The PDK used here is IHP SG13G2 with a modified .lib file: the timing, capacitance and power values were changed, while the .lef, .gds and wire RC files are unchanged. All results below are for the modified .lib, and differ from what the original PDK gives.

--- src/rtl/bcd_addsub_serial.sv ---
// Digit-serial packed-BCD adder/subtractor: one decimal digit per clock, LSD first.
// Subtraction adds the nines complement of b with an inverted borrow as carry-in.
module bcd_addsub_serial #(
   parameter int DIGITS = 4
) (
   input  logic                  clk,
   input  logic                  rst_n,
   input  logic                  in_valid,
   output logic                  in_ready,
   input  logic [4*DIGITS-1:0]   a,
   input  logic [4*DIGITS-1:0]   b,
   input  logic                  op,
   input  logic                  cin,
   output logic                  out_valid,
   input  logic                  out_ready,
   output logic [4*DIGITS-1:0]   s,
   output logic                  cout,
   output logic                  err
);
   // state | meaning
   // IDLE  | waiting for an operand request, in_ready = 1
   // RUN   | processing digit cnt, one per clock
   // DONE  | result presented, waiting for out_ready
   localparam int W  = 4 * DIGITS;
   localparam int CW = (DIGITS > 1) ? $clog2(DIGITS) : 1;

   typedef enum logic [1:0] {IDLE, RUN, DONE} state_t;

   state_t          state;
   logic [W-1:0]    a_sh;
   logic [W-1:0]    b_sh;
   logic [W-1:0]    acc;
   logic [CW-1:0]   cnt;
   logic            c;
   logic            op_r;
   logic            err_r;

   logic [4:0]      t;
   logic [4:0]      t_adj;
   logic [3:0]      s_k;
   logic            c_next;
   logic [W-1:0]    acc_next;
   logic            last;

   function automatic logic [W-1:0] nines(input logic [W-1:0] v);
      logic [W-1:0] r;
      r = '0;
      for (int i = 0; i < DIGITS; i++) r[4*i +: 4] = 4'd9 - v[4*i +: 4];
      return r;
   endfunction

   function automatic logic has_bad(input logic [W-1:0] v);
      logic r;
      r = 1'b0;
      for (int i = 0; i < DIGITS; i++) r = r | (v[4*i +: 4] > 4'd9);
      return r;
   endfunction

   always_comb begin
      t      = 5'(a_sh[3:0]) + 5'(b_sh[3:0]) + 5'(c);
      t_adj  = t + 5'd6;
      s_k    = t[3:0];
      c_next = 1'b0;
      if (t > 5'd9) begin
         s_k    = t_adj[3:0];
         c_next = 1'b1;
      end
      // new digit enters at the MSD end so digit 0 ends up in the low nibble
      acc_next = (acc >> 4) | (W'(s_k) << (W - 4));
   end

   assign last = (cnt == CW'(DIGITS - 1));

   always_ff @(posedge clk or negedge rst_n) begin
      if (!rst_n) begin
         state     <= IDLE;
         in_ready  <= 1'b1;
         out_valid <= 1'b0;
         s         <= '0;
         cout      <= 1'b0;
         err       <= 1'b0;
         a_sh      <= '0;
         b_sh      <= '0;
         acc       <= '0;
         cnt       <= '0;
         c         <= 1'b0;
         op_r      <= 1'b0;
         err_r     <= 1'b0;
      end else begin
         case (state)
            IDLE: begin
               if (in_valid) begin
                  a_sh     <= a;
                  b_sh     <= op ? nines(b) : b;
                  c        <= op ? ~cin : cin;
                  op_r     <= op;
                  err_r    <= has_bad(a) | has_bad(b);
                  cnt      <= '0;
                  state    <= RUN;
                  in_ready <= 1'b0;
               end
            end
            RUN: begin
               a_sh <= a_sh >> 4;
               b_sh <= b_sh >> 4;
               acc  <= acc_next;
               c    <= c_next;
               cnt  <= cnt + CW'(1);
               if (last) begin
                  state     <= DONE;
                  out_valid <= 1'b1;
                  s         <= err_r ? '0 : acc_next;
                  cout      <= err_r ? 1'b0 : (op_r ? ~c_next : c_next);
                  err       <= err_r;
               end
            end
            DONE: begin
               if (out_ready) begin
                  state     <= IDLE;
                  out_valid <= 1'b0;
                  in_ready  <= 1'b1;
               end
            end
            default: begin
               state     <= IDLE;
               out_valid <= 1'b0;
               in_ready  <= 1'b1;
            end
         endcase
      end
   end
endmodule

--- config.mk ---
export PLATFORM = ihp-sg13g2
export DESIGN_NAME = bcd_addsub_serial
export DESIGN_NICKNAME = d
export VERILOG_FILES = /design/src/rtl/bcd_addsub_serial.sv
export SDC_FILE = /design/constraint.sdc
export NUM_CORES = 1
export LEC_CHECK = 0
export BUFFER_PORTS_ARGS = -buffer_cell sg13g2_buf_2
export CORE_ASPECT_RATIO = 0.75
export CORE_MARGIN = 20
export CORE_UTILIZATION = 30
export CTS_CLUSTER_DIAMETER = 50
export DETAILED_ROUTE_END_ITERATION = 8
export LIB_FILES = /design/modified/sg13g2_stdcell_typ_1p20V_25C.lib
export PLACE_DENSITY_LB_ADDON = 0.2
export SYNTH_ARGS = -nofsm -noshare
export SYNTH_HDL_FRONTEND = slang
export SYNTH_SLANG_ARGS = --single-unit
--- constraint.sdc ---
create_clock -name clk -period 1.13 [get_ports clk]
set_input_delay 0.1695 -clock clk [delete_from_list [all_inputs] [get_ports clk]]
set_output_delay 0.1695 -clock clk [all_outputs]
set_load 0.02 [all_outputs]
--- ihp-sg13g2_excerpts/config.mk ---
# Excerpt of ihp-sg13g2/config.mk
# The design's config.mk overrides what is set with ?=.
export DONT_USE_CELLS += \
sg13g2_lgcp_1 \
sg13g2_sighold \
sg13g2_slgcp_1 \
sg13g2_dfrbp_2
export MIN_ROUTING_LAYER    ?= Metal2
export MAX_ROUTING_LAYER    ?= Metal5
--- ihp-sg13g2_excerpts/tech.lef ---
# Excerpt of ihp-sg13g2/lef/sg13g2_tech.lef
LAYER Metal1
  TYPE ROUTING ;
  DIRECTION HORIZONTAL ;
  PITCH 0.42 ;
  WIDTH 0.16 ;
END Metal1
LAYER Metal2
  TYPE ROUTING ;
  DIRECTION VERTICAL ;
  PITCH 0.48 ;
  WIDTH 0.20 ;
END Metal2
LAYER Metal3
  TYPE ROUTING ;
  DIRECTION HORIZONTAL ;
  PITCH 0.42 ;
  WIDTH 0.20 ;
END Metal3
LAYER Metal4
  TYPE ROUTING ;
  DIRECTION VERTICAL ;
  PITCH 0.48 ;
  WIDTH 0.20 ;
END Metal4
LAYER Metal5
  TYPE ROUTING ;
  DIRECTION HORIZONTAL ;
  PITCH 0.42 ;
  WIDTH 0.20 ;
END Metal5
# Excerpt of ihp-sg13g2/lef/sg13g2_stdcell.lef
SITE CoreSite
  CLASS CORE ;
  SIZE 0.48 BY 3.78 ;
END CoreSite
--- ihp-sg13g2_excerpts/setRC.tcl ---
# Excerpt of ihp-sg13g2/setRC.tcl
# kohm/um and pF/um, for estimates until the routed wires are extracted.
set_layer_rc -layer Metal2 -resistance 2.53519E-03 -capacitance 1.69121E-04
set_layer_rc -layer Metal3 -resistance 1.54329E-03 -capacitance 1.82832E-04
set_layer_rc -layer Metal4 -resistance 6.31424E-04 -capacitance 1.66454E-04
set_layer_rc -layer Metal5 -resistance 6.84051E-04 -capacitance 8.57431E-05
set_wire_rc -signal -resistance 2.07259E-03 -capacitance 1.73072E-04
set_wire_rc -clock -resistance 2.48603E-03 -capacitance 1.44812E-04
--- ihp-sg13g2_excerpts/modified/cells.lib ---
/* modified .lib: these are not the original PDK's values */
/* Excerpt of the modified library that the flow read. It holds, for a selection of cell families,
   the type with the most instances after synthesis of run 1. It also covers part of the worst setup
   path after synthesis of run 1. Some of that path's arcs have their delay table, with only the
   index points near the path's slews and loads. Where several tables fit an arc's edges, the
   slowest sets its delay; tables that set no delay on this path are left out. Further tables are
   examples, with their first few index points only. Other cells, attributes and tables are omitted.
   */
/* /design/modified/sg13g2_stdcell_typ_1p20V_25C.lib (modified) */
library (sg13g2_stdcell_typ_1p20V_25C) {
  delay_model : table_lookup;
  capacitive_load_unit (1,pf);
  leakage_power_unit : "1pW";
  time_unit : "1ns";
  voltage_unit : "1V";
  nom_voltage : 1.2;
  power_lut_template (POWER_7x7ds1) {
    variable_1 : input_transition_time;
    variable_2 : total_output_net_capacitance;
  }
  lu_table_template (TIMING_DELAY_7x7ds1) {
    variable_1 : input_net_transition;
    variable_2 : total_output_net_capacitance;
  }
  power_lut_template (passive_POWER_7x1ds1) {
    variable_1 : input_transition_time;
  }
  cell (sg13g2_a21oi_1) {
    area : 9.072;
    cell_leakage_power : 152.254;
    pin (Y) {
      direction : "output";
      function : "!((A1*A2)+B1)";
      max_capacitance : 0.3;
    }
    pin (A1) {
      direction : "input";
      capacitance : 0.00262211;
      rise_capacitance : 0.00259775;
      fall_capacitance : 0.00264647;
    }
    pin (A2) {
      direction : "input";
      capacitance : 0.00265306;
      rise_capacitance : 0.00269336;
      fall_capacitance : 0.00261275;
    }
    pin (B1) {
      direction : "input";
      capacitance : 0.00250411;
      rise_capacitance : 0.00256546;
      fall_capacitance : 0.00244278;
    }
  }
  cell (sg13g2_a21oi_2) {
    area : 14.5152;
    pin (Y) {
      direction : "output";
      function : "!((A1*A2)+B1)";
      max_capacitance : 0.6;
      timing () {
        related_pin : "A2";
        timing_sense : negative_unate;
        timing_type : combinational;
        cell_fall (TIMING_DELAY_7x7ds1) {
          index_1 ("0.0186, 0.0966, 0.174");
          index_2 ("0.001, 0.0468");
          values ( \
            "0.0232133, 0.0786172", \
            "0.0391593, 0.0999278", \
            "0.0493829, 0.118321" \
          );
        }
      }
    }
    pin (A1) {
      direction : "input";
      capacitance : 0.00505734;
      rise_capacitance : 0.00500956;
      fall_capacitance : 0.00510513;
    }
    pin (A2) {
      direction : "input";
      capacitance : 0.00528984;
      rise_capacitance : 0.00536908;
      fall_capacitance : 0.0052106;
    }
    pin (B1) {
      direction : "input";
      capacitance : 0.0049069;
      rise_capacitance : 0.00503004;
      fall_capacitance : 0.00478375;
    }
  }
  cell (sg13g2_and2_1) {
    area : 9.072;
    cell_leakage_power : 227.056;
    pin (X) {
      direction : "output";
      function : "(A*B)";
      max_capacitance : 0.3;
      timing () {
        related_pin : "A";
        timing_sense : positive_unate;
        timing_type : combinational;
        cell_rise (TIMING_DELAY_7x7ds1) {
          index_1 ("0.0186, 0.0966, 0.174");
          index_2 ("0.001, 0.0234");
          values ( \
            "0.0629826, 0.128328", \
            "0.0935628, 0.159833", \
            "0.11363, 0.180685" \
          );
        }
      }
    }
    pin (A) {
      direction : "input";
      capacitance : 0.00180522;
      rise_capacitance : 0.0018065;
      fall_capacitance : 0.00180393;
    }
    pin (B) {
      direction : "input";
      capacitance : 0.00180065;
      rise_capacitance : 0.00183854;
      fall_capacitance : 0.00176275;
    }
  }
  cell (sg13g2_buf_1) {
    area : 7.2576;
    cell_leakage_power : 250.42;
    pin (X) {
      direction : "output";
      function : "A";
      max_capacitance : 0.3;
    }
    pin (A) {
      direction : "input";
      capacitance : 0.00196915;
      rise_capacitance : 0.00199468;
      fall_capacitance : 0.00194362;
    }
  }
  cell (sg13g2_buf_8) {
    area : 23.5872;
    pin (X) {
      direction : "output";
      function : "A";
      max_capacitance : 2.4;
      timing () {
        related_pin : "A";
        timing_sense : positive_unate;
        timing_type : combinational;
        cell_rise (TIMING_DELAY_7x7ds1) {
          index_1 ("0.0186, 0.0966");
          index_2 ("0.001, 0.1872");
          values ( \
            "0.0329635, 0.0759395", \
            "0.0552703, 0.0989401" \
          );
        }
      }
    }
    pin (A) {
      direction : "input";
      capacitance : 0.00745223;
      rise_capacitance : 0.0075767;
      fall_capacitance : 0.00732777;
    }
  }
  cell (sg13g2_dfrbpq_1) {
    area : 48.9888;
    cell_leakage_power : 724.933;
    pin (Q) {
      direction : "output";
      function : "IQ";
      max_capacitance : 0.3;
      timing () {
        related_pin : "CLK";
        timing_sense : non_unate;
        timing_type : rising_edge;
        cell_rise (TIMING_DELAY_7x7ds1) {
          index_1 ("0.0186, 0.0966, 0.174");
          index_2 ("0.001, 0.0234");
          values ( \
            "0.101603, 0.144011", \
            "0.126024, 0.168806", \
            "0.142709, 0.185413" \
          );
        }
      }
    }
    pin (CLK) {
      direction : "input";
      capacitance : 0.00271429;
      rise_capacitance : 0.00290996;
      fall_capacitance : 0.002486;
      internal_power () {
        rise_power (passive_POWER_7x1ds1) {
          index_1 ("0.0186, 0.0966, 0.174");
          values ( \
            "0.00806416, 0.00778216, 0.00780144" \
          );
        }
      }
    }
    pin (D) {
      direction : "input";
      capacitance : 0.00139123;
      rise_capacitance : 0.00138134;
      fall_capacitance : 0.00140113;
    }
    pin (RESET_B) {
      direction : "input";
      capacitance : 0.00498493;
      rise_capacitance : 0.00499466;
      fall_capacitance : 0.00497681;
    }
    ff (IQ,IQN) {
      clear : "RESET_B'";
      clocked_on : "CLK";
      next_state : "D";
    }
  }
  cell (sg13g2_inv_1) {
    area : 5.4432;
    cell_leakage_power : 85.0543;
    pin (Y) {
      direction : "output";
      function : "!(A)";
      max_capacitance : 0.3;
      timing () {
        related_pin : "A";
        timing_sense : negative_unate;
        timing_type : combinational;
        cell_rise (TIMING_DELAY_7x7ds1) {
          index_1 ("0.0186, 0.0966, 0.174");
          index_2 ("0.001, 0.0234");
          values ( \
            "0.0156292, 0.0645216", \
            "0.0302734, 0.096808", \
            "0.0375891, 0.122383" \
          );
        }
      }
    }
    pin (A) {
      direction : "input";
      capacitance : 0.00249468;
      rise_capacitance : 0.0025397;
      fall_capacitance : 0.00244967;
    }
  }
  cell (sg13g2_mux2_1) {
    area : 18.144;
    cell_leakage_power : 270.973;
    pin (X) {
      direction : "output";
      function : "(!S*A0)+(S*A1)";
      max_capacitance : 0.3;
      timing () {
        related_pin : "A0";
        timing_sense : positive_unate;
        timing_type : combinational;
        cell_rise (TIMING_DELAY_7x7ds1) {
          index_1 ("0.0186, 0.0966, 0.174");
          index_2 ("0.001, 0.0234, 0.039");
          values ( \
            "0.0699862, 0.132546, 0.171869", \
            "0.101446, 0.1643, 0.203709", \
            "0.122854, 0.1865, 0.226035" \
          );
        }
      }
    }
    pin (A0) {
      direction : "input";
      capacitance : 0.00272494;
      rise_capacitance : 0.00276655;
      fall_capacitance : 0.00268332;
    }
    pin (A1) {
      direction : "input";
      capacitance : 0.00282692;
      rise_capacitance : 0.00286836;
      fall_capacitance : 0.00278547;
    }
    pin (S) {
      direction : "input";
      capacitance : 0.0049493;
      rise_capacitance : 0.00499466;
      fall_capacitance : 0.00490395;
    }
  }
  cell (sg13g2_nand2_1) {
    area : 7.2576;
    cell_leakage_power : 95.8698;
    pin (Y) {
      direction : "output";
      function : "!(A*B)";
      max_capacitance : 0.3;
      internal_power () {
        related_pin : "B";
        rise_power (POWER_7x7ds1) {
          index_1 ("0.0186, 0.0966");
          index_2 ("0.001, 0.0234, 0.039");
          values ( \
            "0.00145779, 0.00156805, 0.00154961", \
            "0.00134379, 0.00146632, 0.0014702" \
          );
        }
      }
    }
    pin (A) {
      direction : "input";
      capacitance : 0.00265506;
      rise_capacitance : 0.00269343;
      fall_capacitance : 0.00261668;
    }
    pin (B) {
      direction : "input";
      capacitance : 0.00273987;
      rise_capacitance : 0.00284835;
      fall_capacitance : 0.00263138;
    }
  }
  cell (sg13g2_nand3_1) {
    area : 9.072;
    pin (Y) {
      direction : "output";
      function : "!(A*B*C)";
      max_capacitance : 0.3;
      timing () {
        related_pin : "C";
        timing_sense : negative_unate;
        timing_type : combinational;
        cell_rise (TIMING_DELAY_7x7ds1) {
          index_1 ("0.0186, 0.0966, 0.174");
          index_2 ("0.001, 0.0234, 0.039");
          values ( \
            "0.0260509, 0.0795921, 0.115736", \
            "0.0512555, 0.115861, 0.152757", \
            "0.0658022, 0.145414, 0.185925" \
          );
        }
      }
    }
    pin (A) {
      direction : "input";
      capacitance : 0.00264939;
      rise_capacitance : 0.00268248;
      fall_capacitance : 0.0026163;
    }
    pin (B) {
      direction : "input";
      capacitance : 0.00276873;
      rise_capacitance : 0.00286572;
      fall_capacitance : 0.00267174;
    }
    pin (C) {
      direction : "input";
      capacitance : 0.00274084;
      rise_capacitance : 0.00285223;
      fall_capacitance : 0.00262944;
    }
  }
  cell (sg13g2_nor2_1) {
    area : 7.2576;
    cell_leakage_power : 129.361;
    pin (Y) {
      direction : "output";
      function : "!(A+B)";
      max_capacitance : 0.3;
      timing () {
        related_pin : "A";
        timing_sense : negative_unate;
        timing_type : combinational;
        cell_rise (TIMING_DELAY_7x7ds1) {
          index_1 ("0.0186, 0.0966, 0.174");
          index_2 ("0.001, 0.0234");
          values ( \
            "0.029783, 0.122771", \
            "0.0465835, 0.144868", \
            "0.0557123, 0.164149" \
          );
        }
      }
    }
    pin (A) {
      direction : "input";
      capacitance : 0.00276702;
      rise_capacitance : 0.00274108;
      fall_capacitance : 0.00279295;
    }
    pin (B) {
      direction : "input";
      capacitance : 0.00265634;
      rise_capacitance : 0.00272342;
      fall_capacitance : 0.00258926;
    }
  }
  cell (sg13g2_o21ai_1) {
    area : 9.072;
    cell_leakage_power : 300.137;
    pin (Y) {
      direction : "output";
      function : "!((A1+A2)*B1)";
      max_capacitance : 0.3;
      timing () {
        related_pin : "A1";
        timing_sense : negative_unate;
        timing_type : combinational;
        cell_rise (TIMING_DELAY_7x7ds1) {
          index_1 ("0.0186, 0.0966, 0.174");
          index_2 ("0.001, 0.0234, 0.039");
          values ( \
            "0.0394365, 0.13194, 0.195281", \
            "0.0562555, 0.151059, 0.214566", \
            "0.0671916, 0.167421, 0.231161" \
          );
        }
      }
      internal_power () {
        related_pin : "B1";
        rise_power (POWER_7x7ds1) {
          index_1 ("0.0186, 0.0966, 0.174");
          index_2 ("0.001, 0.0234, 0.039");
          values ( \
            "0.00132913, 0.00173218, 0.0017262", \
            "0.00120876, 0.00154695, 0.00157753", \
            "0.00132513, 0.00143342, 0.00154043" \
          );
        }
      }
    }
    pin (A1) {
      direction : "input";
      capacitance : 0.00229265;
      rise_capacitance : 0.00235564;
      fall_capacitance : 0.00222967;
    }
    pin (A2) {
      direction : "input";
      capacitance : 0.00227161;
      rise_capacitance : 0.00239873;
      fall_capacitance : 0.00214449;
    }
    pin (B1) {
      direction : "input";
      capacitance : 0.00218255;
      rise_capacitance : 0.00224374;
      fall_capacitance : 0.00212136;
    }
  }
  cell (sg13g2_or3_1) {
    area : 12.7008;
    cell_leakage_power : 267.011;
    pin (X) {
      direction : "output";
      function : "(A+B+C)";
      max_capacitance : 0.3;
    }
    pin (A) {
      direction : "input";
      capacitance : 0.00225698;
      rise_capacitance : 0.00226618;
      fall_capacitance : 0.00224778;
    }
    pin (B) {
      direction : "input";
      capacitance : 0.00219904;
      rise_capacitance : 0.00223101;
      fall_capacitance : 0.00216707;
    }
    pin (C) {
      direction : "input";
      capacitance : 0.00209068;
      rise_capacitance : 0.00217447;
      fall_capacitance : 0.0020069;
    }
  }
  cell (sg13g2_or4_1) {
    area : 14.5152;
    pin (X) {
      direction : "output";
      function : "(A+B+C+D)";
      max_capacitance : 0.3;
      timing () {
        related_pin : "C";
        timing_sense : positive_unate;
        timing_type : combinational;
        cell_fall (TIMING_DELAY_7x7ds1) {
          index_1 ("0.0966, 0.174");
          index_2 ("0.001, 0.0234, 0.039");
          values ( \
            "0.163085, 0.237272, 0.272653", \
            "0.181246, 0.256159, 0.291583" \
          );
        }
      }
    }
    pin (A) {
      direction : "input";
      capacitance : 0.00225143;
      rise_capacitance : 0.00226289;
      fall_capacitance : 0.00223997;
    }
    pin (B) {
      direction : "input";
      capacitance : 0.00217252;
      rise_capacitance : 0.00220306;
      fall_capacitance : 0.00214199;
    }
    pin (C) {
      direction : "input";
      capacitance : 0.00214402;
      rise_capacitance : 0.00218837;
      fall_capacitance : 0.00209968;
    }
    pin (D) {
      direction : "input";
      capacitance : 0.00207259;
      rise_capacitance : 0.00216332;
      fall_capacitance : 0.00198187;
    }
  }
  cell (sg13g2_xnor2_1) {
    area : 14.5152;
    cell_leakage_power : 218.139;
    pin (Y) {
      direction : "output";
      function : "!(A^B)";
      max_capacitance : 0.3;
      timing () {
        related_pin : "A";
        timing_sense : positive_unate;
        timing_type : combinational;
        when : "B";
        cell_rise (TIMING_DELAY_7x7ds1) {
          index_1 ("0.0186, 0.0966");
          index_2 ("0.001, 0.0234");
          values ( \
            "0.0517766, 0.100041", \
            "0.0737761, 0.12274" \
          );
        }
      }
    }
    pin (A) {
      direction : "input";
      capacitance : 0.00466609;
      rise_capacitance : 0.00469363;
      fall_capacitance : 0.00463854;
    }
    pin (B) {
      direction : "input";
      capacitance : 0.0042233;
      rise_capacitance : 0.00424098;
      fall_capacitance : 0.00420562;
    }
  }
}
(results with the modified .lib)
# Word-level counts from Yosys, hierarchy flattened
# Index checks and enable logic that the tools add are counted.
[totals] out_inout_bits=20 word_cells=81 reg_bits=75
[classes] n_reduce_logical=8 order_cmp=9 add_sub_neg=8 n_eq_ne=6 bitwise=12 n_mux=25
[ops] operator="$mux 16" n=4
[ops] operator="$pmux 16 s2" n=2
[ops] operator="$gt 4x4->1 const B" n=8
[ops] operator="$or 12x16->16" n=1
[ops] operator="$sub 4x4->4 const A" n=4
[ops] operator="$mux 1" n=9
[ops] operator="$reduce_and 3->1" n=3
[ops] operator="$mux 2" n=4
[ops] operator="$or 1x1->1" n=7
[ops] operator="$ne 2x2->1 const B" n=3
[ops] operator="$pmux 1 s3" n=2
[ops] operator="$pmux 2 s3" n=1
[ops] operator="$reduce_and 2->1" n=3
[ops] operator="$add 4x4->5" n=1
[ops] operator="$add 5x1->5" n=1
[ops] operator="$gt 5x4->1 const B" n=1
[ops] operator="$add 4x3->4 const B" n=1
[ops] operator="$eq 2x2->1 const B" n=2
[ops] operator="$mux 4" n=1
[ops] operator="$not 1->1" n=4
[ops] operator="$pmux 2 s2" n=1
[ops] operator="$add 2x1->2 const B" n=1
[ops] operator="$eq 2x1->1 const B" n=1
[ops] operator="$logic_not 2->1" n=1
[ops] operator="2 further kinds" n=2

# Longest topological paths before layout
# Gate-level depths: netlist of run 1.
[depth] ltp_word=7 mapped_depth=10 depth_no_buf=7

# Worst setup path before layout of run 1
# No wires, ideal clock.
[synth_path] path_kind="reg-to-reg" startpoint="register a_sh[1]" endpoint="register cout" n_path_buf=2 stages_incl_launch_ff=10 synth_period_minus_slack_ps=847 t_arrival_ps=771 setup_time_ps=76 path_slack_ps=283 cell_sequence="dfrbpq_1 buf_8 xnor2_1 or3_1 buf_4 a21oi_2 a221oi_1 nand3_1 or4_1 nand3_1"
[synth_via] elab_chain_cells=7
[synth_rtl] element="start, declared" line_no="30" text="logic [W-1:0] a_sh;"
[synth_rtl] element="start signal, assigned" line_no="104" text="a_sh <= a_sh >> 4;"
[synth_rtl] element="$add 4x4->5 (*)" line_no="60" text="t = 5'(a_sh[3:0]) + 5'(b_sh[3:0]) + 5'(c);"
[synth_rtl] element="$add 5x1->5 (*)" line_no="60"
[synth_rtl] element="$gt 5x4->1 (*)" line_no="64" text="if (t > 5'd9) begin"
[synth_rtl] element="$mux 1 (*)" line_no="64"
[synth_rtl] element="$not 1->1" line_no="113" text="cout <= err_r ? 1'b0 : (op_r ? ~c_next : c_next);"
[synth_rtl] element="$mux 1 (*) (2 in a row)" line_no="113"
[synth_rtl] element="end signal, assigned" line_no="113"
[synth_rtl] element="end, declared" line_no="17" text="output logic cout,"
# Mark *: on every way between the ends. The rest lies on a longest branch, timed or not.
# A chain may end at the register's enable or synchronous reset.

# Worst setup path in the final report of run 1
[layout_path] startpoint="register b_sh[0]" endpoint="register acc[14]"
[layout_via] elab_chain_cells=5 word_cells_on_any_way=6 cone_classes="3 x add/sub; 1 x order compare; 1 x mux; 1 x bitwise"
[layout_rtl] element="start, declared" line_no="31" text="logic [W-1:0] b_sh;"
[layout_rtl] element="start signal, assigned" line_no="94" text="b_sh <= op ? nines(b) : b;"
[layout_rtl] element="start signal, assigned" line_no="105" text="b_sh <= b_sh >> 4;"
[layout_rtl] element="$add 4x4->5 (*)" line_no="60"
[layout_rtl] element="$add 5x1->5 (*)" line_no="60"
[layout_rtl] element="$add 4x3->4 or $gt 5x4->1 (tied branches)" line_no="61, 64"
[layout_rtl] element="$mux 4 (*)" line_no="64"
[layout_rtl] element="$or 12x16->16 (*)" line_no="69" text="acc_next = (acc >> 4) | (W'(s_k) << (W - 4));"
[layout_rtl] element="end signal, assigned" line_no="106" text="acc <= acc_next;"
[layout_rtl] element="end, declared" line_no="32" text="logic [W-1:0] acc;"
# Marks and branches as above.

# Use of the excerpt's cells after synthesis of run 1
[synth_cell_usage] cell_type="dfrbpq_1" n=71 area_um2=3478.2
[synth_cell_usage] cell_type="nand2_1" n=62 area_um2=450.0
[synth_cell_usage] cell_type="o21ai_1" n=56 area_um2=508.0
[synth_cell_usage] cell_type="a21oi_1" n=29 area_um2=263.1
[synth_cell_usage] cell_type="buf_1" n=21 area_um2=152.4
[synth_cell_usage] cell_type="inv_1" n=20 area_um2=108.9
[synth_cell_usage] cell_type="nor2_1" n=18 area_um2=130.6
[synth_cell_usage] cell_type="and2_1" n=17 area_um2=154.2
[synth_cell_usage] cell_type="mux2_1" n=16 area_um2=290.3
[synth_cell_usage] cell_type="xnor2_1" n=13 area_um2=188.7
[synth_cell_usage] cell_type="nand3_1" n=6 area_um2=54.4
[synth_cell_usage] cell_type="or3_1" n=5 area_um2=63.5
[synth_cell_usage] cell_type="buf_8" n=3 area_um2=70.8
[synth_cell_usage] cell_type="a21oi_2" n=1 area_um2=14.5
[synth_cell_usage] cell_type="or4_1" n=1 area_um2=14.5
[synth_cell_usage] cell_type="other types (16)" n=68 area_um2=768.5
[synth_cell_usage] cell_type="all cells" n=407 area_um2=6710.7

# Worst setup path after synthesis of run 1, arc by arc
# No wires, ideal clock.
[synth_path_start] path_kind="reg-to-reg" launch_clock_arrival_ns=0.0000
[synth_path_arcs] cell_type="dfrbpq_1" pins="CLK to Q" edges="rise to rise" input_slew_ns=0.0000 fanout=1 output_load_pF=0.0076 cell_delay_ns=0.1082
[synth_path_arcs] cell_type="buf_8" pins="A to X" edges="rise to rise" input_slew_ns=0.0276 fanout=8 output_load_pF=0.0229 cell_delay_ns=0.0406
[synth_path_arcs] cell_type="xnor2_1" pins="A to Y" edges="rise to rise" input_slew_ns=0.0150 fanout=2 output_load_pF=0.0045 cell_delay_ns=0.0583
[synth_path_arcs] cell_type="or3_1" pins="A to X" edges="rise to rise" input_slew_ns=0.0476 fanout=1 output_load_pF=0.0034 cell_delay_ns=0.0739
[synth_path_arcs] cell_type="buf_4" pins="A to X" edges="rise to rise" input_slew_ns=0.0230 fanout=7 output_load_pF=0.0219 cell_delay_ns=0.0533
[synth_path_arcs] cell_type="a21oi_2" pins="A2 to Y" edges="rise to fall" input_slew_ns=0.0231 fanout=1 output_load_pF=0.0026 cell_delay_ns=0.0260
[synth_path_arcs] cell_type="a221oi_1" pins="B1 to Y" edges="fall to rise" input_slew_ns=0.0162 fanout=1 output_load_pF=0.0028 cell_delay_ns=0.0634
[synth_path_arcs] cell_type="nand3_1" pins="C to Y" edges="rise to fall" input_slew_ns=0.0603 fanout=5 output_load_pF=0.0165 cell_delay_ns=0.1383
[synth_path_arcs] cell_type="or4_1" pins="C to X" edges="fall to fall" input_slew_ns=0.1308 fanout=1 output_load_pF=0.0026 cell_delay_ns=0.1765
[synth_path_arcs] cell_type="nand3_1" pins="C to Y" edges="fall to rise" input_slew_ns=0.0354 fanout=1 output_load_pF=0.0014 cell_delay_ns=0.0324
[synth_capture] t_arrival_ns=0.7709 t_required_ns=1.0540 path_slack_ns=0.2831

(results with the modified .lib)
==> key figures, run 1 <==
Die
  • Die area: 36100 sq um
  • Row Count: 33
  • Ports: 58
  • Tapcell count: 0
  • Die W: 213 microns
  • Die height: 170 microns
  • Core ar.: 21500 sq um
  • Initial Util: 0.312

Synthesis
  • Top_reg_cell synth: dfrbpq_1
  • YS warnings: 1
  • Mean Syn Cell Area: 16.5 sq um
  • Yosys reg bits: 71
  • Register area share after synthesis: 0.518
  • Syn Nets: roughly 450
  • Mapped Cells: 407
  • Library cells used by synthesis: 31
  • Synth Cell Area: 6710 sq um

Power
  • Power per Cell Area: around 1200 nW/um^2
  • Leak: 1670 nW
  • Pwr Total: 9.34 mW
  • Max rail drop VDD: around 16 mV

Clock tree
  • Post_cts resized: 0
  • Clock transition at path regs: 0.01 ns
  • Hold-fix buffers, CTS: 0
  • Worst-Skew Late Latency: 0.15 ns
  • Clock sink total: 71
  • Clk Tree Root Cell: buf_8
  • Clock Path Buffers: 2
  • CTS tree: done
  • H-tree levels: 4
  • Num CTS Buffers: 17
  • Post CTS Setup Buffer Count: 0

STA
  • Worst Max-Slew Pin Slew: 0.242 ns
  • Hold_ws: 0.128 ns
  • Final Hold Viols: 0
  • RSZ-0062 raised after global routing: no
  • Max-fanout violation count: 1
  • Max Clk Rate: 1020 MHz
  • Setup TNS: 0 ns
  • Tcrit/Tclk final: 0.866
  • Relative slew slack: 0.904
  • Final setup vio count: 0
  • Slew Viols, Final: 0
  • Min setup slack post-route: ~0.15 ns
  • Min cycle time layout: 0.979 ns
  • Post-route clock skew: 0.00344 ns

Layout
  • Fillers: 1374
  • Final non-filler cell total: approximately 510
  • P&R area growth vs syn: 20.7%
  • Fraction of final layout cells sized beyond drive strength 1: 0.163
  • Post-route design area: 8100 sq um
  • Multi-input gate area: 2840 sq um
  • Diodes inserted: 0
  • Post-layout net count: 540
  • FF/Latch Area: 3480 sq um
  • Final Core Density: 0.377
  • Most common cell after layout, fill and taps aside: dfrbpq_1
  • Commonest cells after routing, fill and taps aside: dfrbpq_1 (71), nand2_1 (62), buf_2 (61)

Setup path
  • Crit Path Class: reg -> reg
  • Setup crit end kind: flip-flop
  • Critical path arrival: 1.05 ns
  • Register-to-Register Path Depth: 7
  • Reg2reg start: b_sh[0]
  • Crit path from: b_sh[0]
  • R2r endpoint: acc[14]
  • WP data required: 1.20 ns
  • Crit start category: flip-flop
  • Crit-path max FO: 7
  • R2R setup slack: 0.15 ns

Global routing
  • First-pass GRT wire length: 21100 microns
  • Largest net degree at the start of global routing: 17
  • Vias in the first global route: 3327
  • Total GRT Usage: 0.0521
  • GRT Residual Overflow: 0
  • Initial antenna violation count: 0

Drt
  • DR pass1 iterations: 4
  • DRT Wirelength: 13400 microns
  • First DRT Iteration DRCs: 85
  • Routed vias: 3081
  • Drt wl/cell: ~26 microns
  • Antenna-violating nets left: 0
  • Drt drc: 0
  • Vias per Instance: a little over 6

Hold path
  • Hold Path Sink: a_sh[12]
  • Min-Delay Path Class: in -> reg
  • Hold path cells: 3
  • Hold_sp: a[12]

Placement
  • Placed instance area: approximately 7300 sq um
  • Placed cell count: 483
  • PortBufs: 57
  • Placer congestion estimate: between 0.5 and 0.6
  • DP Wirelength: 10700 microns
  • Worst slack, placed: 0.163 ns

Run status
  • Failing checks: max-fanout violations
  • Outcome: complete, but fails checks

Job
  • Max_cap viols: 0
routing by layer:
| metal | share of wire | up-vias | track usage | routed length, microns |
|---|---|---|---|---|
| Metal1 | - | 1654 | - | - |
| Metal3 | 0.48 | 32 | 0.0927 | 6500 |
| Metal5 | 0.00037 | - | 0 | 5 |
| Metal2 | 0.51 | 1393 | 0.118 | 6830 |
| Metal4 | 0.0078 | 2 | 0 | 105 |
worst max-delay path, stage by stage, from the launching register on:
cell and delay (ns):
dfrbpq_1 0.14, a21oi_1 0.06, o21ai_1 0.16, and2_1 0.18, xnor2_1 0.08, nor2_1 0.03
or3_1 0.13, mux2_1 0.11
cell type report:
| class | count | share of cell area |
|---|---|---|
| multi-input cells | 287 | 0.351 |
| clock inverters | 9 | 0.00605 |
| inverters | 20 | 0.0134 |
| repair buffers | 105 | 0.108 |
| clock buffers | 17 | 0.0925 |
| flip-flops and latches | 71 | 0.430 |
report_power, final:
part / internal [mW] / switching (mW) / total [mW]
Sequential: 3.67 / 0.462 / 4.13
Clock: 1.40 / 0.827 / 2.23
Combinational: 1.02 / 1.96 / 2.98
Total: 6.10 / 3.25 / 9.34
worst max path at each step:
stage / end / slack [ns]
global route: acc[14] / 0.09
floorplan: cout / 0.28
finish: acc[14] / 0.15
global placement: acc[14] / 0.19
CTS: acc[14] / 0.17
detailed placement: acc[14] / 0.16
logic make-up after synthesis:
kind of cell / share of synthesized area
AO/OA/AOI/OAI: 0.167
flip-flops: 0.518
AND/OR/NAND/NOR: 0.171
XOR/XNOR: 0.0411
buffers and inverters: 0.0587
multiplexers: 0.0433
state kept, by name, summed over array words and instances, names as in the netlist:
name,count
err_r,1
in_ready,1
a_sh,16
acc,12
cnt,2
c,1
s,16
out_valid,1
cout,1
op_r,1
state,2
err,1
b_sh,16
synthesized netlist by cell type (all sizes together), types with 6 or more instances:
master  count  area (sq um)
o21ai      56           508
and2       17           154
mux2       16           290
a22oi      21           228
buf        29           285
nand3       6          54.4
xnor2      13           189
dfrbpq     71          3480
nand4       9          98.0
a21oi      30           278
nor2       19           142
xor2        6          87.1
inv        20           109
nand2      64           472
Power figures use the tool's default switching activity.
==> run 2: changes to the inputs <==
- ABC_AREA: unset -> 1
(results with the modified .lib)
==> run 2 against run 1 <==
Compared with the run above: the run still ends with max-fanout violations unresolved; sequential share of layout area up 2.9 points; final area fell by 6.4%; critical path depth is 2 higher; non-clock buffer count shrank 10; maximum frequency grew 21%; power fell by 2.6%; die area decreased by 7.0%; global-route usage shrank 0.16 points; first-iteration DRC count fell by 18%.
==> key figures, run 2 <==
Run status
  • Outcome: complete, but fails checks
  • Failing checks: max-fanout violations

Die
  • Tapcell count: 0
  • Row Count: 32
  • Initial Util: 0.307
  • Die height: ~160 microns
  • Die W: 205 microns
  • Die area: 33500 sq um
  • Ports: 58
  • Core ar.: around 20000 sq um

Global routing
  • Largest net degree at the start of global routing: 17
  • Total GRT Usage: 0.0505
  • GRT Residual Overflow: 0
  • First-pass GRT wire length: 19000 microns
  • Vias in the first global route: 3100
  • Initial antenna violation count: 0

Setup path
  • Setup crit end kind: flip-flop
  • Crit-path max FO: 8
  • Crit Path Class: reg -> reg
  • R2R setup slack: 0.32 ns
  • Crit start category: flip-flop
  • WP data required: 1.20 ns
  • Critical path arrival: 0.88 ns

Drt
  • Drt wl/cell: about 25 microns
  • DR pass1 iterations: 4
  • Drt drc: 0
  • Antenna-violating nets left: 0
  • Routed vias: 2758
  • DRT Wirelength: 12000 microns
  • First DRT Iteration DRCs: 70
  • Vias per Instance: between 5 and 6

Power
  • Pwr Total: 9.10 mW
  • Net Sw Frac: 0.341
  • Reg power frac: 0.449
  • Max rail drop VDD: about 12 mV
  • Clk network pwr share: 0.246
  • Logic pwr share: 0.305
  • Power per Cell Area: 1200 nW/um^2
  • Psw: between 3 and 4 mW
  • Int Power: 6.00 mW
  • Leak: 1540 nW

Hold path
  • Min-Delay Path Class: in -> reg

Layout
  • Top Registers: a_sh: 16 flops, b_sh: 16 flops, s: 16 flops
  • Most common cell after layout, fill and taps aside: dfrbpq_1
  • Commonest cells after routing, fill and taps aside: dfrbpq_1 (71), o21ai_1 (66), buf_2 (58)
  • P&R area growth vs syn: 23.9%
  • Final Core Density: 0.381
  • Post-layout net count: 517
  • Fillers: around 1300
  • Fraction of final layout cells sized beyond drive strength 1: 0.169
  • Diodes inserted: 0
  • Post-route design area: 7580 sq um

STA
  • Post-route clock skew: 0.00561 ns
  • Max Clk Rate: around 1200 MHz
  • Hold_ws: 0.121 ns
  • Max-fanout violation count: 1
  • Worst Max-Slew Pin Slew: 0.140 ns
  • RSZ-0062 raised after global routing: no
  • Slew Viols, Final: 0
  • Tcrit/Tclk final: 0.717
  • Final Hold Viols: 0
  • Min cycle time layout: 0.810 ns
  • Final setup vio count: 0
  • Setup TNS: 0 ns
  • Relative slew slack: 0.944

Clock tree
  • Post CTS Setup Buffer Count: 0
  • Clock transition at path regs: 0.01 ns
  • Num CTS Buffers: 17
  • Hold-fix buffers, CTS: 0
  • Clock sink total: approximately 70
  • Clock Path Buffers: 2
  • Clk Tree Root Cell: buf_8
  • H-tree levels: 4
  • CTS tree: done
  • Worst-Skew Late Latency: 0.15 ns
  • Post_cts resized: 0

Synthesis
  • Top_reg_cell synth: dfrbpq_1
  • Library cells used by synthesis: 22
  • Leading area contributor after synthesis: dfrbpq_1
  • Register area share after synthesis: 0.568
  • Mapped Cells: 383
  • YS warnings: 1
  • Count leader, synth: dfrbpq_1
  • Ranking of synthesized cells by area: dfrbpq_1 (57%), o21ai_1 (9.8%), nand2_1 (6.8%)
  • Synth Cell Area: 6120 sq um
  • Mean Syn Cell Area: between 15 and 20 sq um
  • Synth top area share: 0.568
  • Syn Nets: 421
  • Post-synth top cells: dfrbpq_1 (71), o21ai_1 (66), nand2_1 (57)
  • Yosys reg bits: 71

Placement
  • Placed instance area: between 6000 and 7000 sq um
  • Placer congestion estimate: roughly 0.50
  • PortBufs: 57
  • DP Wirelength: 9400 microns

Job
  • Max_cap viols: 0
run 2: cell type report:
type	instances	area, sq um	share of cell area
inverters	37	207	0.0273
clock inverters	9	49.0	0.00646
multi-input cells	257	2300	0.304
flip-flops and latches	71	3480	0.459
clock buffers	17	749	0.0988
repair buffers	95	795	0.105
run 2: power by group through the flow:
stage	logic, mW	registers [mW]	clock network (mW)
2_1_floorplan	1.75	4.14	0
3_3_place_gp	2.79	4.11	0
3_5_place_dp	2.82	4.12	0
4_1_cts	2.84	4.11	2.29
5_1_grt	3.25	4.19	2.38
6_report	2.77	4.09	2.24
run 2: kinds of logic (layout without fill, tap and decap cells):
group | after synthesis | in the layout | synth area share
buffers and inverters | 55 | 158 | 0.0551
DFF | 71 | 71 | 0.568
AOI/OAI and AO/OA | 115 | 115 | 0.173
xor gates and xnor gates | 18 | 18 | 0.0427
and+or+nand+nor | 124 | 124 | 0.161
run 2: per-stage QoR:
step	setup slack [ns]	cells
2_1_floorplan	0.471	383
3_3_place_gp	0.365	460
3_5_place_dp	0.327	460
4_1_cts	0.310	486
5_1_grt	0.195	486
6_report	0.320	486
run 2: final timing paths:
kind	from	endpoint	cells past startpoint
max in group asynchronous	rst_n	cnt[1]	3
min reg2reg	s[2]	s[2]	2
max reg2reg	state[0]	s[4]	9
max	state[0]	s[4]	9
min in group asynchronous	rst_n	s[7]	2
min	a[13]	a_sh[13]	3
run 2: metal layers:
metal,share of wire,wire [microns],global-route usage,vias to the layer above
Metal5,0,0,0,-
Metal4,0.00083,10,0,0
Metal3,0.51,6150,0.0926,5
Metal2,0.49,5820,0.111,1239
Metal1,-,-,-,1514
run 2: critical path: stages (launching register included):
cell	delay (ns)
dfrbpq_1	0.12
inv_1	0.02
nor2_1	0.07
inv_1	0.09
nor2_1	0.07
inv_1	0.09
nor2_1	0.07
inv_1	0.06
buf_1	0.08
o21ai_1	0.06
==> run 3: changes to the inputs <==
- ABC_AREA: 1 -> 0
- clock period: 1.13 -> 0.8 ns (I/O delays scaled with it)
(results with the modified .lib)
==> run 3 against run 2 <==
Compared with the run above: the run ends with max-fanout violations, negative setup slack unresolved; non-clock buffer count up 44; via count up 18%; final cell count up 12%; first-iteration DRC count up 20%; sequential share of layout area down 4.5 points; critical path depth up 1; clock-buffer cell count unchanged; clock power up 41%; sequential cell count unchanged; sequential power up 42%.
==> key figures, run 3 (same netlist as run 1, synthesis figures left out) <==
Power
  • Max rail drop VDD: 31.1 mV
  • Pwr Total: between 10 and 15 mW
  • Psw: about 4.9 mW
  • Leak: 1640 nW
  • Clk network pwr share: 0.228
  • Int Power: 9.01 mW
  • Net Sw Frac: 0.351
  • Logic pwr share: 0.355
  • Reg power frac: 0.417
  • Power per Cell Area: 1650 nW/um^2

Clock tree
  • Clock Path Buffers: 2
  • Clk Tree Root Cell: buf_8
  • Clock transition at path regs: 0.01 ns
  • CTS tree: done
  • Hold-fix buffers, CTS: 0
  • Worst-Skew Late Latency: 0.15 ns
  • Num CTS Buffers: 17
  • H-tree levels: 4
  • Clock sink total: between 70 and 80

Setup path
  • Crit start category: flip-flop
  • Reg2reg start: c
  • R2R setup slack: -0.05 ns
  • WP data required: 0.87 ns
  • R2r endpoint: acc[14]
  • Register-to-Register Path Depth: 10
  • Crit-path max FO: 3
  • Crit path from: c
  • Crit Path Class: reg -> reg
  • Setup crit end kind: flip-flop
  • Slowest stage cell, crit path: or3_1
  • CP Cell Sequence: a21oi_2, buf_2, or3_1, buf_2, buf_1, a21oi_2, xnor2_1, nor2_1, or3_1, mux2_1
  • Critical path's largest stage delay: 0.13 ns
  • Critical path arrival: 0.92 ns

Drt
  • Drt wl/cell: 25.7 microns
  • Antenna-violating nets left: 0
  • DRT Wirelength: between 10000 and 15000 microns
  • DR pass1 iterations: 4
  • Routed vias: 3263
  • First DRT Iteration DRCs: 84
  • Vias per Instance: 6.01
  • Drt drc: 0

Global routing
  • First-pass GRT wire length: between 20000 and 25000 microns
  • GRT Residual Overflow: 0
  • Largest net degree at the start of global routing: 17
  • Vias in the first global route: 3425
  • Initial antenna violation count: 0
  • Total GRT Usage: 0.0535

Hold path
  • Hold_sp: a[12]
  • Hold Path Sink: a_sh[12]
  • Hold path cells: 3
  • Min-Delay Path Class: in -> reg

Die
  • Die area: 36100 sq um
  • Core ar.: 21500 sq um
  • Ports: 58
  • Die height: 170 microns
  • Die W: 213 microns
  • Tapcell count: 0
  • Initial Util: 0.312
  • Row Count: 33

Job
  • Max_cap viols: 0

Layout
  • Post-route design area: 8420 sq um
  • FF/Latch Area: 3490 sq um
  • Commonest cells after routing, fill and taps aside: buf_2 (72), dfrbpq_1 (67), buf_1 (66)
  • Final Core Density: 0.392
  • Multi-input gate area: 2870 sq um
  • Fillers: ~1400
  • Top Registers: a_sh: 16 flops, b_sh: 16 flops, s: 16 flops
  • Fraction of final layout cells sized beyond drive strength 1: 0.195
  • Diodes inserted: 0
  • Post-layout net count: 574
  • Most common cell after layout, fill and taps aside: buf_2
  • P&R area growth vs syn: 25.4%

STA
  • Hold_ws: 0.0758 ns
  • Final setup vio count: 3
  • Final Hold Viols: 0
  • Tcrit/Tclk final: 1.06
  • Relative slew slack: 0.918
  • RSZ-0062 raised after global routing: yes
  • Slew Viols, Final: 0
  • Max Clk Rate: 1170 MHz
  • Worst Max-Slew Pin Slew: 0.205 ns
  • Min setup slack post-route: -0.0518 ns
  • Max-fanout violation count: 1
  • Post-route clock skew: 0.00301 ns
  • Min cycle time layout: about 0.85 ns

Placement
  • DP Wirelength: ~11000 microns
  • PortBufs: between 50 and 60
  • Placer congestion estimate: 0.511
  • Placed instance area: between 7000 and 8000 sq um

Run status
  • Outcome: complete, but fails checks
  • Failing checks: max-fanout violations, negative setup slack
-- run 3: cell types whose count changed in the layout (fill, tap and decap cells not counted), sizes merged, moves of 4 or more --
cell    delta
mux2      +16
buf       +44
inv       -17
nor2b      -9
and2      +15
nand3      +4
nor2      -21
o21ai     -10
a22oi     +20
nand2      +7
or3        +5
a21oi     -14
a221oi     +4
nand4      +9
-- run 3: what timing repair did --
item,4_1_cts,5_1_grt
setup endpoints to repair,7,10
setup buffers,6,4
gates resized for setup,4,11
pin swaps,6,8
-- run 3: metrics by stage --
step	cells	setup TNS (ns)	worst slack (ns)
after global placement	508	-0.0419	-0.0170
after CTS	540	-0.00504	-0.00253
after floorplan	407	-0.00698	-0.00698
after global routing	543	-0.418	-0.0794
final	543	-0.101	-0.0518
after detailed placement	508	-0.166	-0.0450
-- run 3: worst max-delay path: cells and delay by family, from the launching register on --
family	cells	cell delay (ns)
AND/OR/NAND/NOR	3	0.27
multiplexers	1	0.10
flip-flops	1	0.12
buffers and inverters	3	0.15
XOR/XNOR	1	0.06
AO/OA/AOI/OAI	2	0.07
-- run 3: routing by layer --
layer   up-vias  wire, microns  GRT usage
Metal1     1726              -          -
Metal2     1471           7100      0.127
Metal3       66           6590     0.0912
Metal4        0            281          0
Metal5        -              0          0
-- run 3: worst max-delay path by stage --
| stage | endpoint | slack (ns) | cells past startpoint |
|---|---|---|---|
| after global routing | acc[13] | -0.08 | 10 |
| after CTS | acc[13] | -0.003 | 10 |
| after global placement | acc[14] | -0.02 | 8 |
| after detailed placement | s[15] | -0.05 | 9 |
| after floorplan | cout | -0.007 | 9 |
| final | acc[14] | -0.05 | 10 |
-- run 3: power groups by stage --
stage               Combinational (mW)  Clock, mW  Sequential (mW)
finish                            4.93       3.16             5.79
detailed placement                4.67          0             5.80
global placement                  4.63          0             5.78
CTS                               4.81       3.23             5.80
floorplan                         2.94          0             5.79
global route                      5.63       3.37             5.94
-- run 3: area by class of cell --
cell class,count,area share
clock buffer,17,0.0890
timing repair buffer,139,0.137
clock inverter,9,0.00582
inverter,20,0.0129
multi-input combinational,287,0.341
sequential,71,0.414
